<file path="src/rtl/piso_shifter.sv">
// Parallel-in/serial-out stage: accepts a word on L & RDY and shifts it out one
// bit per enabled clock, with a serial-valid qualifier and an end-of-word pulse.
module piso_shifter #(
  parameter int N         = 8,
  parameter bit MSB_FIRST = 1'b1
) (
  input  logic         C,
  input  logic         R,
  input  logic [N-1:0] D,
  input  logic         L,
  output logic         RDY,
  input  logic         EN,
  output logic         SO,
  output logic         SV,
  output logic         DONE
);

  localparam int CW = $clog2(N);
  localparam logic [CW-1:0] LAST = CW'(N - 1);

  typedef enum logic {IDLE, SHIFT} state_t;

  state_t        state, state_nx;
  logic [N-1:0]  sr, sr_nx, sr_shifted;
  logic [CW-1:0] cnt, cnt_nx;
  logic          done_q, done_nx;
  logic          armed;
  logic          last_bit;
  logic          load;

  // armed keeps RDY low until the first clock edge after reset is released
  always_ff @(posedge C or posedge R) begin
    if (R) armed <= 1'b0;
    else   armed <= 1'b1;
  end

  assign last_bit   = (state == SHIFT) && (cnt == LAST) && EN;
  assign RDY        = armed && ((state == IDLE) || last_bit);
  assign load       = L && RDY;
  assign sr_shifted = MSB_FIRST ? {sr[N-2:0], 1'b0} : {1'b0, sr[N-1:1]};

  always_comb begin
    state_nx = state;
    sr_nx    = sr;
    cnt_nx   = cnt;
    done_nx  = 1'b0;
    case (state)
      IDLE: begin
        if (load) begin
          sr_nx    = D;
          cnt_nx   = '0;
          state_nx = SHIFT;
        end
      end
      SHIFT: begin
        if (EN) begin
          sr_nx  = sr_shifted;
          cnt_nx = cnt + CW'(1);
          if (cnt == LAST) begin
            done_nx = 1'b1;
            // a load on the last-bit edge keeps the stream gapless
            if (load) begin
              sr_nx  = D;
              cnt_nx = '0;
            end else begin
              cnt_nx   = '0;
              state_nx = IDLE;
            end
          end
        end
      end
      default: state_nx = IDLE;
    endcase
  end

  always_ff @(posedge C or posedge R) begin
    if (R) begin
      state  <= IDLE;
      sr     <= '0;
      cnt    <= '0;
      done_q <= 1'b0;
    end else begin
      state  <= state_nx;
      sr     <= sr_nx;
      cnt    <= cnt_nx;
      done_q <= done_nx;
    end
  end

  assign SV   = (state == SHIFT);
  assign SO   = (state == SHIFT) && (MSB_FIRST ? sr[N-1] : sr[0]);
  assign DONE = done_q;

endmodule

</file>
<file path="config.mk">
export PLATFORM = asap7
export DESIGN_NAME = piso_shifter
export DESIGN_NICKNAME = d
export VERILOG_FILES = /design/src/rtl/piso_shifter.sv
export SDC_FILE = /design/constraint.sdc
export NUM_CORES = 1
export LEC_CHECK = 0
export BUFFER_PORTS_ARGS = -buffer_cell BUFx4_ASAP7_75t_R
export CORE_MARGIN = 1.5
export CORE_UTILIZATION = 41
export CORNER = BC
export DETAILED_ROUTE_END_ITERATION = 12
export PLACE_DENSITY = 0.65
export REMOVE_ABC_BUFFERS = 1
export SYNTH_ARGS = -nofsm -noshare
export SYNTH_HDL_FRONTEND = slang
export SYNTH_SLANG_ARGS = --single-unit
</file>
<file path="constraint.sdc">
# times in ps, capacitances in fF
create_clock -name C -period 140 [get_ports C]
set_input_delay 14 -clock C [delete_from_list [all_inputs] [get_ports C]]
set_output_delay 14 -clock C [all_outputs]
set_load 2 [all_outputs]
</file>
# [Word-level counts from Yosys, hierarchy flattened]
# Index checks and enable logic that the tools add are counted.
# W data, S select, Z words.
[totals] ff_bits=14 latchBits=0 ram_bits=0 mem_bits_ro=0 input_bits=12 elab_cells=33 memories=0
[classes] n_addsub=1 multipliers=0 n_div=0 magnitude_cmp=0 n_eq_ne=3 shift=0 mux=16 bitwise_logic=1 n_reduce_logical=7
[op_table] operator="$mux W8" count=4
[op_table] operator="$pmux W8 S2" count=1
[op_table] operator="$mux W3" count=3
[op_table] operator="$mux W1" count=6
[op_table] operator="$pmux W3 S2" count=1
[op_table] operator="$logic_and A1 B1 Y1" count=5
[op_table] operator="$ne A2 B2 Y1 const B" count=2
[op_table] operator="$add A3 B1 Y3 const B" count=1
[op_table] operator="$eq A3 B3 Y1 const B" count=1
[op_table] operator="$pmux W1 S2" count=1
[op_table] operator="$reduce_and A2 Y1" count=1
[op_table] operator="$logic_or A1 B1 Y1" count=1
[op_table] operator="$not A1 Y1" count=1

# [Depth between registers and ports, before layout]
# Gate-level depths: netlist (run 1).
[logic_depth] depth_word=10 mapped_depth=5 ltp_nobuf=4

# [Worst setup path before layout (run 1)]
# No wires, ideal clock.
[synth_timing] path_kind="register to register" from="reg cnt[0]" to="reg sr[7]" setup_ps=14.8 arrival_time_ps=135.0 t_required_ps=125.2 setup_slack_ps=-9.8 path_stages_with_launch=5 period_less_slack_ps=149.8 cell_sequence="DFFASRHQNx1 NOR3x1 AO21x1 AND2x2 AO221x2"
[synth_via] elab_chain_len=10
[synth_rtl] item="start: declaration" line_no="25" text="logic [CW-1:0] cnt, cnt_nx;"
[synth_rtl] item="start signal: assignment" line_no="85" text="cnt <= cnt_nx;"
[synth_rtl] item="$eq A3 B3 Y1 *" line_no="37, 59"
[synth_rtl] item="$logic_and A1 B1 Y1 (2 in a row)" line_no="37" text="assign last_bit = (state == SHIFT) && (cnt == LAST) && EN;"
[synth_rtl] item="$logic_or A1 B1 Y1" line_no="38" text="assign RDY = armed && ((state == IDLE) || last_bit);"
[synth_rtl] item="$logic_and A1 B1 Y1" line_no="38"
[synth_rtl] item="$logic_and A1 B1 Y1" line_no="39" text="assign load = L && RDY;"
[synth_rtl] item="$mux W8" line_no="62" text="if (load) begin"
[synth_rtl] item="$mux W8" line_no="59" text="if (cnt == LAST) begin"
[synth_rtl] item="$mux W8" line_no="56" text="if (EN) begin"
[synth_rtl] item="$pmux W8 S2" line_no="47" text="case (state)"
[synth_rtl] item="end signal: assignment" line_no="84" text="sr <= sr_nx;"
[synth_rtl] item="end: declaration" line_no="24" text="logic [N-1:0] sr, sr_nx, sr_shifted;"
# Every way passes the cells marked *; elsewhere a longest branch is shown, timed or not. The select of a mux whose other input is x is not followed.
# A chain may end at the register's enable or synchronous reset.

# [Worst setup path in the final report (run 1)]
[layout_timing] from="reg state, in the netlist SV" to="out RDY"
[layout_via] elab_chain_len=4
[layout_rtl] item="start: declaration" line_no="23" text="state_t state, state_nx;"
[layout_rtl] item="start signal: assignment" line_no="83" text="state <= state_nx;"
[layout_rtl] item="$logic_and A1 B1 Y1 (2 in a row)" line_no="37"
[layout_rtl] item="$logic_or A1 B1 Y1 *" line_no="38"
[layout_rtl] item="$logic_and A1 B1 Y1 *" line_no="38"
[layout_rtl] item="end: declaration" line_no="11" text="output logic RDY,"
# Every way passes the cells marked *; elsewhere a longest branch is shown, timed or not.

==> metrics.md, run 1 <==
| Metric | Value |
|---|---|
| Rows | 19 |
| Worst-path clk slew | between 15 and 20 ps |
| RSZ-0062 raised after global routing | true |
| Max Clk Rate | roughly 6200 MHz |
| First-pass GRT wire length | 373 microns |
| Share of layout cells above drive strength 1 | 0.358 |
| Power Density | just under 50,000 nW/um^2 |
| Post-layout power | between 700 and 800 uW |
| Cells after Synth | between 70 and 80 |
| ANT nets after route | 0 |
| Startpoint Class | flop |
| Synth Cell Area | approximately 12 sq um |
| DRC | 0 |
| Pin count of the biggest net entering global routing | 15 |
| Clk buf depth | 2 |
| Adder-Cell Fraction of Synth Area | 0 |
| Area of the core | between 20 and 30 sq um |
| Critical Path Sink Type | output pin |
| Vias | 870 |
| H-tree levels | 1 |
| Vias per cell | approximately 5.5 |
| Worst ir drop on vdd | ~15 mV |
| Status | finished with violations |
| Post-Route Utilization | 0.596 |
| Setup Crit Path Kind | reg2out |
| Crit-path max FO | 2 |
| Chip width | between 8 and 9 microns |
| CTS tree | done |
| Final Max Slew Viols | 0 |
| Setup violations, final | 14 |
| Clock Sinks | 14 |
| RR Startpoint | SV |
| Final WS setup | -22.5 ps |
| Later-pin clock latency in the skew report | 30 ps |
| Period utilization | 1.16 |
| Top Ports | 16 |
| Worst R2R End | sr[5] |
| Starting density of the core | 0.432 |
| CTS root buffer | BUFx2 |
| ANT cells | 0 |
| Sequential cell area | between 5 and 6 sq um |
| R2R Setup Slk | -21 ps |
| Area contributors post-synth | DFFASRHQNx1, AOI211x1, AO32x1 |
| Layout Area Growth over Synthesis | 38.0% |
| Drt pass-1 iters | 2 |
| Post-synth cell types | 25 |
| Starting DRT DRC Count | 32 |
| Xor/xnor share of the synthesized area | 0 |
| Post-synthesis simple-gate area fraction | 0.188 |
| Post-DP HPWL | 173 microns |
| Nets | 134 |
| Post-synthesis sequential element count | 14 |
| Tmin final | approximately 160 ps |
| # fillers | around 140 |
| Failing checks | negative setup slack |
| Routed WL | about 220 microns |
| Port Buffers | 15 |
| Required time of the critical path | 126 ps |
| Routed length per instance | between 1 and 1.5 microns |
| Vias in the first global route | roughly 860 |
| Syn avg cell area | between 0.15 and 0.2 sq um |
| GR Overflow Total | 0 |
| Final hold vios | 0 |
| GRT Total Usage | 0.0420 |
| MaxCap Viol Count | 0 |
| Synth area leader | DFFASRHQNx1 |
| CP arrival | 148 ps |
| Max Clock Skew | roughly 1.7 ps |
| Die area | about 70 sq um |
| Max_slew headroom | 0.740 |
| Compound-Gate Fraction of Synth Area | 0.264 |
| Worst Max-Slew Pin Slew | 83.1 ps |
| Die H | approximately 8.4 microns |
| Gp weighted congestion | approximately 0.48 |
| Leakage Power | just over 8 nW |
| Worst reg2reg path depth | 6 |
| Largest family of logic cells by synthesized area | compound AO/OA/AOI/OAI gates |
| Synth top area share | 0.448 |
| Register area share after synthesis | 0.448 |
| Post-place setup slack | -6.67 ps |
| CTS buffer count | 3 |
| Yosys warns | 1 |
| Hold crit path type | in2async |
| Hold slack | around 4.8 ps |
| Footprint of the multi-input gates | about 5.4 sq um |
==> cell families after synthesis <==
| kind of cell | count (synthesis) |
|---|---|
| AO/OA/AOI/OAI | 23 |
| AND/OR/NAND/NOR | 23 |
| buffers and inverters | 17 |
| flip-flops | 14 |
| other | 1 |
==> placed cells by master, fill, tap and decap left out, types with 4 or more instances in the layout <==
cell type    instances
AND2x2               4
AND3x1               9
AO32x1               7
AOI211x1             6
BUFx2                4
BUFx3                7
BUFx4               14
DFFASRHQNx1         14
INVx1               14
TIEHIx1             15
==> synthesized netlist by cell type, drive strengths merged <==
cell	instances
AO221	1
AO32	7
AO22	1
BUF	2
AND3	9
TIEHI	1
OAI21	2
AND2	5
OR3	1
AO21	2
AND4	1
DFFASRHQN	14
OR2	1
AOI211	6
NOR3	1
INV	15
AOI21	1
OA211	2
NOR2	1
OA31	1
NAND2	4
==> report_power, final <==
| part | switching, mW | internal, mW | total [mW] |
|---|---|---|---|
| clock network | 0.0463 | 0.0292 | 0.0754 |
| registers | 0.0433 | 0.237 | 0.281 |
| logic | 0.192 | 0.247 | 0.440 |
==> worst max-delay path, stage by stage (launching register included) <==
cell and delay, ps:
DFFASRHQNx1 44, BUFx6f 16, BUFx12f 12, AO21x1 17, AND2x2 16, BUFx6f 12
==> registers in the layout, summed over array words and instances (netlist names) <==
| signal | flops |
|---|---|
| armed | 1 |
| cnt | 3 |
| SV | 1 |
| DONE | 1 |
| sr | 8 |
==> metal layers <==
layer,up-vias,track usage,wire length (microns)
M7,-,0,0
M6,0,0,0
M5,0,0.0216,15
M4,15,0.0142,13
M3,41,0.0810,111
M2,467,0.0896,83
M1,347,-,-
==> through the flow <==
step / setup TNS (ps) / cell area [sq um] / instances
floorplan: -257 / 12.1 / 90
global placement: -29.9 / 15.5 / 150
detailed placement: -37.4 / 15.5 / 150
CTS: -245 / 16.3 / 157
global route: -280 / 16.4 / 158
finish: -238 / 16.4 / 158
==> timing repair <==
item,4_1_cts,5_1_grt
hold buffers,0,1
resized for setup,5,0
pin swaps,8,1
setup buffers,4,0
setup endpoints to repair,10,14
endpoints found under the hold margin,0,1
==> how the worst max path moves through the flow <==
stage | start | end | slack, ps | cells after the start
after floorplan | SV | sr[2] | -28 | 4
after global placement | SV | sr[2] | -5 | 5
after detailed placement | SV | sr[2] | -7 | 5
after CTS | SV | RDY | -23 | 5
after global routing | SV | RDY | -27 | 5
final | SV | RDY | -22 | 5
==> final cells by class <==
| type | instances | area share |
|---|---|---|
| flip-flops and latches | 14 | 0.324 |
| multi-input cells | 46 | 0.328 |
| repair buffers | 27 | 0.177 |
| tie cells | 15 | 0.0401 |
| inverters | 15 | 0.0490 |
| clock buffers | 3 | 0.0134 |
| well taps | 38 | 0.0677 |
Power figures use the tool's default switching activity.
==> run 2: changes to the inputs <==
--- a/config.mk
+++ b/config.mk
@@ -10,7 +10,7 @@
 export CORE_UTILIZATION = 41
 export CORNER = BC
 export DETAILED_ROUTE_END_ITERATION = 12
-export PLACE_DENSITY = 0.65
+export PLACE_DENSITY = 0.66
 export REMOVE_ABC_BUFFERS = 1
 export SYNTH_ARGS = -nofsm -noshare
 export SYNTH_HDL_FRONTEND = slang
==> metrics.md, run 2 (synthesis gave the netlist of run 1 again) <==
| Metric | Value |
|---|---|
| Clk buf depth | 2 |
| Period utilization | 1.20 |
| # fillers | between 150 and 200 |
| Largest register FFs | 8 |
| GRT Total Usage | 0.0437 |
| Starting density of the core | 0.432 |
| Vias in the first global route | 917 |
| Net Sw Power | between 200 and 300 uW |
| Clock Sinks | 14 |
| CTS root buffer | BUFx2 |
| Max Clock Skew | 1.93 ps |
| Crit-path max FO | 2 |
| Chip width | ~8.4 microns |
| MaxCap Viol Count | 0 |
| Cell Area, Placed | between 15 and 20 sq um |
| Failing checks | negative setup slack |
| RSZ-0062 raised after global routing | true |
| Final WS setup | -28.0 ps |
| Startpoint Class | flop |
| Clock power share | 0.090 |
| H-tree levels | 1 |
| CTS tree | done |
| GR Overflow Total | 0 |
| Die area | roughly 70 sq um |
| Power Density | between 50,000 and 60,000 nW/um^2 |
| Post-Route Utilization | 0.617 |
| Gp weighted congestion | 0.473 |
| Layout Area Growth over Synthesis | 42.7% |
| Die H | ~8.4 microns |
| Later-pin clock latency in the skew report | ~31 ps |
| Port Buffers | 15 |
| Gate power share | 0.578 |
| Sw Share | 0.351 |
| Commonest non-fill, non-tap cell in the layout | TIEHIx1 |
| First-pass GRT wire length | about 390 microns |
| Required time of the critical path | 126 ps |
| Post-DP HPWL | roughly 180 microns |
| Placed insts | between 150 and 200 |
| Setup violations, final | 11 |
| Status | finished with violations |
| Nets | 136 |
| Hold slack | between 3 and 4 ps |
| Commonest non-fill, non-tap cells in the layout | TIEHIx1, DFFASRHQNx1, INVx1, BUFx4, AND3x1 |
| DRC | 0 |
| Routed WL | about 230 microns |
| Final hold vios | 0 |
| Share of layout cells above drive strength 1 | 0.377 |
| Drt pass-1 iters | 2 |
| Hold crit path type | in2reg |
| Max_slew headroom | 0.726 |
| Biggest regs | sr x8, cnt x3 |
| CP arrival | 154 ps |
| Setup Crit Path Kind | reg2out |
| Pin count of the biggest net entering global routing | 15 |
| Worst-path clk slew | 18 ps |
| Cell Count, Final, Fillers Out | 160 |
| Final Max Slew Viols | 0 |
| Hold Buf Count CTS | 0 |
| Vias | between 900 and 1,000 |
| Critical Path Sink Type | output pin |
| Final instance area | between 15 and 20 sq um |
| Tmin final | between 150 and 200 ps |
| Cell-internal power | about 550 uW |
| Leakage Power | a little under 9 nW |
| Area of the core | around 27 sq um |
| Max Clk Rate | between 5000 and 6000 MHz |
| Reg with most FFs | sr |
| Top Ports | 16 |
| Vias per cell | between 5 and 6 |
| CTS buffer count | 3 |
| Rows | 19 |
| ANT cells | 0 |
| Starting DRT DRC Count | 17 |
| Worst ir drop on vdd | roughly 17 mV |
| Routed length per instance | around 1.4 microns |
| ANT nets after route | 0 |
| Worst Max-Slew Pin Slew | 87.8 ps |
| Sequential Power Share | 0.332 |
[run 2: cell types whose count changed in the layout (fill, tap and decap cells not counted), sizes merged]
cell,previous run,this run
BUF,30,32
[run 2: final timing paths]
check                       from  cells after the start  endpoint  slack [ps]
min reg2reg                sr[3]                      1     sr[4]          43
max                           SV                      5       RDY         -28
min in group asynchronous      R                      2     sr[4]           5
max in group asynchronous      R                      2     sr[2]         118
min                         D[0]                      2     sr[0]           4
max reg2reg                   SV                      6     sr[1]         -12
[run 2: layout make-up]
cell class,count,area (sq um),share of cell area
Tap cell,38,1.11,0.0655
Clock buffer,3,0.219,0.0129
Tie cell,15,0.656,0.0388
Timing Repair Buffer,29,3.34,0.197
Sequential cell,14,5.31,0.314
Inverter,15,0.802,0.0474
Multi-Input combinational cell,46,5.48,0.324
[run 2: worst max-delay path: stages, from the launching register on]
cell and delay [ps]:
DFFASRHQNx1 44, BUFx6f 19, BUFx12f 14, AO21x1 17
AND2x2 16, BUFx6f 12
[run 2: per-stage QoR]
| stage | setup slack [ps] | TNS [ps] | power, mW |
|---|---|---|---|
| global route | -32.7 | -167 | 0.877 |
| CTS | -28.2 | -122 | 0.824 |
| detailed placement | -6.34 | -36.2 | 0.699 |
| finish | -28.0 | -121 | 0.848 |
| floorplan | -28.4 | -257 | 0.545 |
| global placement | -5.22 | -28.2 | 0.695 |
[run 2: power by group through the flow]
stage / sequential, mW / clock, mW / combinational [mW]
after floorplan: 0.312 / 0 / 0.233
after global placement: 0.285 / 0 / 0.410
after detailed placement: 0.286 / 0 / 0.412
after CTS: 0.281 / 0.0772 / 0.465
after global routing: 0.285 / 0.0821 / 0.510
final: 0.281 / 0.0761 / 0.490
[run 2: layer usage]
metal,vias to the layer above,wire length [microns],global-route usage
M1,351,-,-
M2,503,85,0.0889
M3,42,112,0.0882
M4,13,18,0.0160
M5,0,13,0.0210
M6,0,0,0
M7,-,0,0
[run 2: what timing repair did]
action                                  CTS  global route
resized for setup                         7             5
pin swaps                                 8             6
endpoints found under the setup margin   11            15
hold endpoints to repair                  0             0
setup buffers                             3             1
==> run 3: changes to the inputs <==
--- a/config.mk
+++ b/config.mk
@@ -6,7 +6,6 @@
 export NUM_CORES = 1
 export LEC_CHECK = 0
 export BUFFER_PORTS_ARGS = -buffer_cell BUFx4_ASAP7_75t_R
-export CORE_MARGIN = 1.5
 export CORE_UTILIZATION = 41
 export CORNER = BC
 export DETAILED_ROUTE_END_ITERATION = 12
==> metrics.md, run 3 (synthesis gave the netlist of run 1 again) <==
| Metric | Value |
|---|---|
| Nets | about 140 |
| Layout Area Growth over Synthesis | 44.5% |
| Reg with most FFs | sr |
| Worst Max-Slew Pin Slew | 84.3 ps |
| Failing checks | negative setup slack |
| # fillers | 158 |
| Critical Path Sink Type | flop |
| Startpoint Class | flop |
| DRC | 0 |
| Period utilization | 1.17 |
| Starting DRT DRC Count | 42 |
| Routed WL | 238 microns |
| Starting density of the core | 0.432 |
| Max Clk Rate | 6110 MHz |
| Post-DP HPWL | ~170 microns |
| Max_slew headroom | 0.737 |
| Clk buf depth | 2 |
| Area of the core | 27.4 sq um |
| Status | finished with violations |
| Final Max Slew Viols | 0 |
| First-pass GRT wire length | a little under 400 microns |
| Cell-internal power | a little under 600 uW |
| CTS tree | done |
| Hold slack | 1.45 ps |
| Commonest non-fill, non-tap cells in the layout | TIEHIx1, DFFASRHQNx1, INVx1, BUFx4, BUFx3 |
| Cell Count, Final, Fillers Out | ~160 |
| GRT Total Usage | 0.0587 |
| Routed length per instance | ~1.5 microns |
| Tmin final | between 150 and 200 ps |
| Worst ir drop on vdd | ~16 mV |
| Later-pin clock latency in the skew report | a little over 30 ps |
| GR Overflow Total | 0 |
| Gp weighted congestion | 0.465 |
| Hold Buf Count CTS | 0 |
| Port Buffers | 15 |
| RSZ-0062 raised after global routing | true |
| Sequential cell area | approximately 5.3 sq um |
| Setup Crit Path Kind | reg2reg |
| Sw Share | 0.349 |
| Post-layout power | a little under 900 uW |
| Post-place setup slack | -10.8 ps |
| Top Ports | 16 |
| Biggest regs | sr x8, cnt x3 |
| H-tree levels | 1 |
| Power Density | just over 50,000 nW/um^2 |
| ANT nets after route | 0 |
| CTS root buffer | BUFx2 |
| Max Clock Skew | 1.90 ps |
| Clock power share | 0.085 |
| MaxCap Viol Count | 0 |
| Footprint of the multi-input gates | between 5 and 6 sq um |
| Vias in the first global route | a little over 900 |
| ANT cells | 0 |
| Sequential Power Share | 0.323 |
| Share of layout cells above drive strength 1 | 0.400 |
| Largest register FFs | 8 |
| Worst-path clk slew | around 18 ps |
| Commonest non-fill, non-tap cell in the layout | TIEHIx1 |
| Die H | roughly 7.4 microns |
| Rows | 19 |
| Leakage Power | 9.08 nW |
| Net Sw Power | between 300 and 400 uW |
| Clock Sinks | 14 |
| Vias | a little over 900 |
| Post-Route Utilization | 0.625 |
| Setup violations, final | 15 |
| Die area | ~54 sq um |
| Pin count of the biggest net entering global routing | 15 |
| Crit-path max FO | 7 |
| Chip width | 7.38 microns |
| Vias per cell | approximately 5.6 |
| Final WS setup | -23.6 ps |
| Final hold vios | 0 |
| Placed insts | 153 |
| Required time of the critical path | 157 ps |
| CP arrival | roughly 180 ps |
| CTS buffer count | 3 |
| Gate power share | 0.592 |
| Drt pass-1 iters | 2 |
| Hold crit path type | in2reg |
==> run 3: changes by cell type in the layout (fill, tap and decap cells not counted) <==
cell and change:
AND2x2 +1, AND2x4 -1, BUFx4 -1, BUFx4f -1, BUFx3 +5, NOR2x2 +1, NOR2x1 -1
==> run 3: what timing repair did <==
| action | in CTS | in global routing |
|---|---|---|
| pin swaps | 11 | 3 |
| resized for setup | 10 | 5 |
| setup endpoints to repair | 12 | 14 |
| setup buffers | 5 | 3 |
| gates cloned | 0 | 0 |
==> run 3: power groups by stage <==
stage | Sequential [mW] | Combinational, mW | Clock (mW)
2_1_floorplan | 0.312 | 0.233 | 0
3_3_place_gp | 0.286 | 0.401 | 0
3_5_place_dp | 0.288 | 0.403 | 0
4_1_cts | 0.286 | 0.486 | 0.0775
5_1_grt | 0.289 | 0.546 | 0.0808
6_report | 0.286 | 0.524 | 0.0753
==> run 3: routing by layer <==
metal | part of all wire | wire length [microns] | global-route usage
M2 | 0.36 | 85 | 0.120
M3 | 0.51 | 121 | 0.120
M4 | 0.084 | 20 | 0.0223
M5 | 0.046 | 11 | 0.0245
M6 | 0 | 0 | 0
M7 | 0 | 0 | 0
==> run 3: critical path: stages, from the launching register on <==
cell         delay, ps
DFFASRHQNx1         48
BUFx6f              17
BUFx12f             13
INVx11               5
OR3x2               30
AO32x1              24
AOI211x1            10
==> run 3: final timing paths <==
kind | start | end | slack [ps] | depth (start not counted)
hold / removal | D[0] | sr[0] | 1 | 2
setup / recovery | SV | sr[6] | -24 | 6
max in group asynchronous | R | sr[0] | 120 | 2
hold reg to reg | sr[2] | sr[3] | 43 | 1
min in group asynchronous | R | sr[5] | 5 | 2
setup reg to reg | SV | sr[6] | -24 | 6
==> run 3: area by class of cell <==
class	instances	area share
Inverter	15	0.0468
Multi-Input combinational cell	46	0.320
Tap cell	38	0.0647
Clock buffer	3	0.0128
Sequential cell	14	0.310
Tie cell	15	0.0383
Timing Repair Buffer	32	0.208
==> run 3: metrics by stage <==
step	instance area, sq um	setup TNS (ps)
floorplan	12.1	-257
detailed placement	15.7	-67.6
global placement	15.7	-51.2
CTS	16.8	-257
global route	17.1	-325
finish	17.1	-263
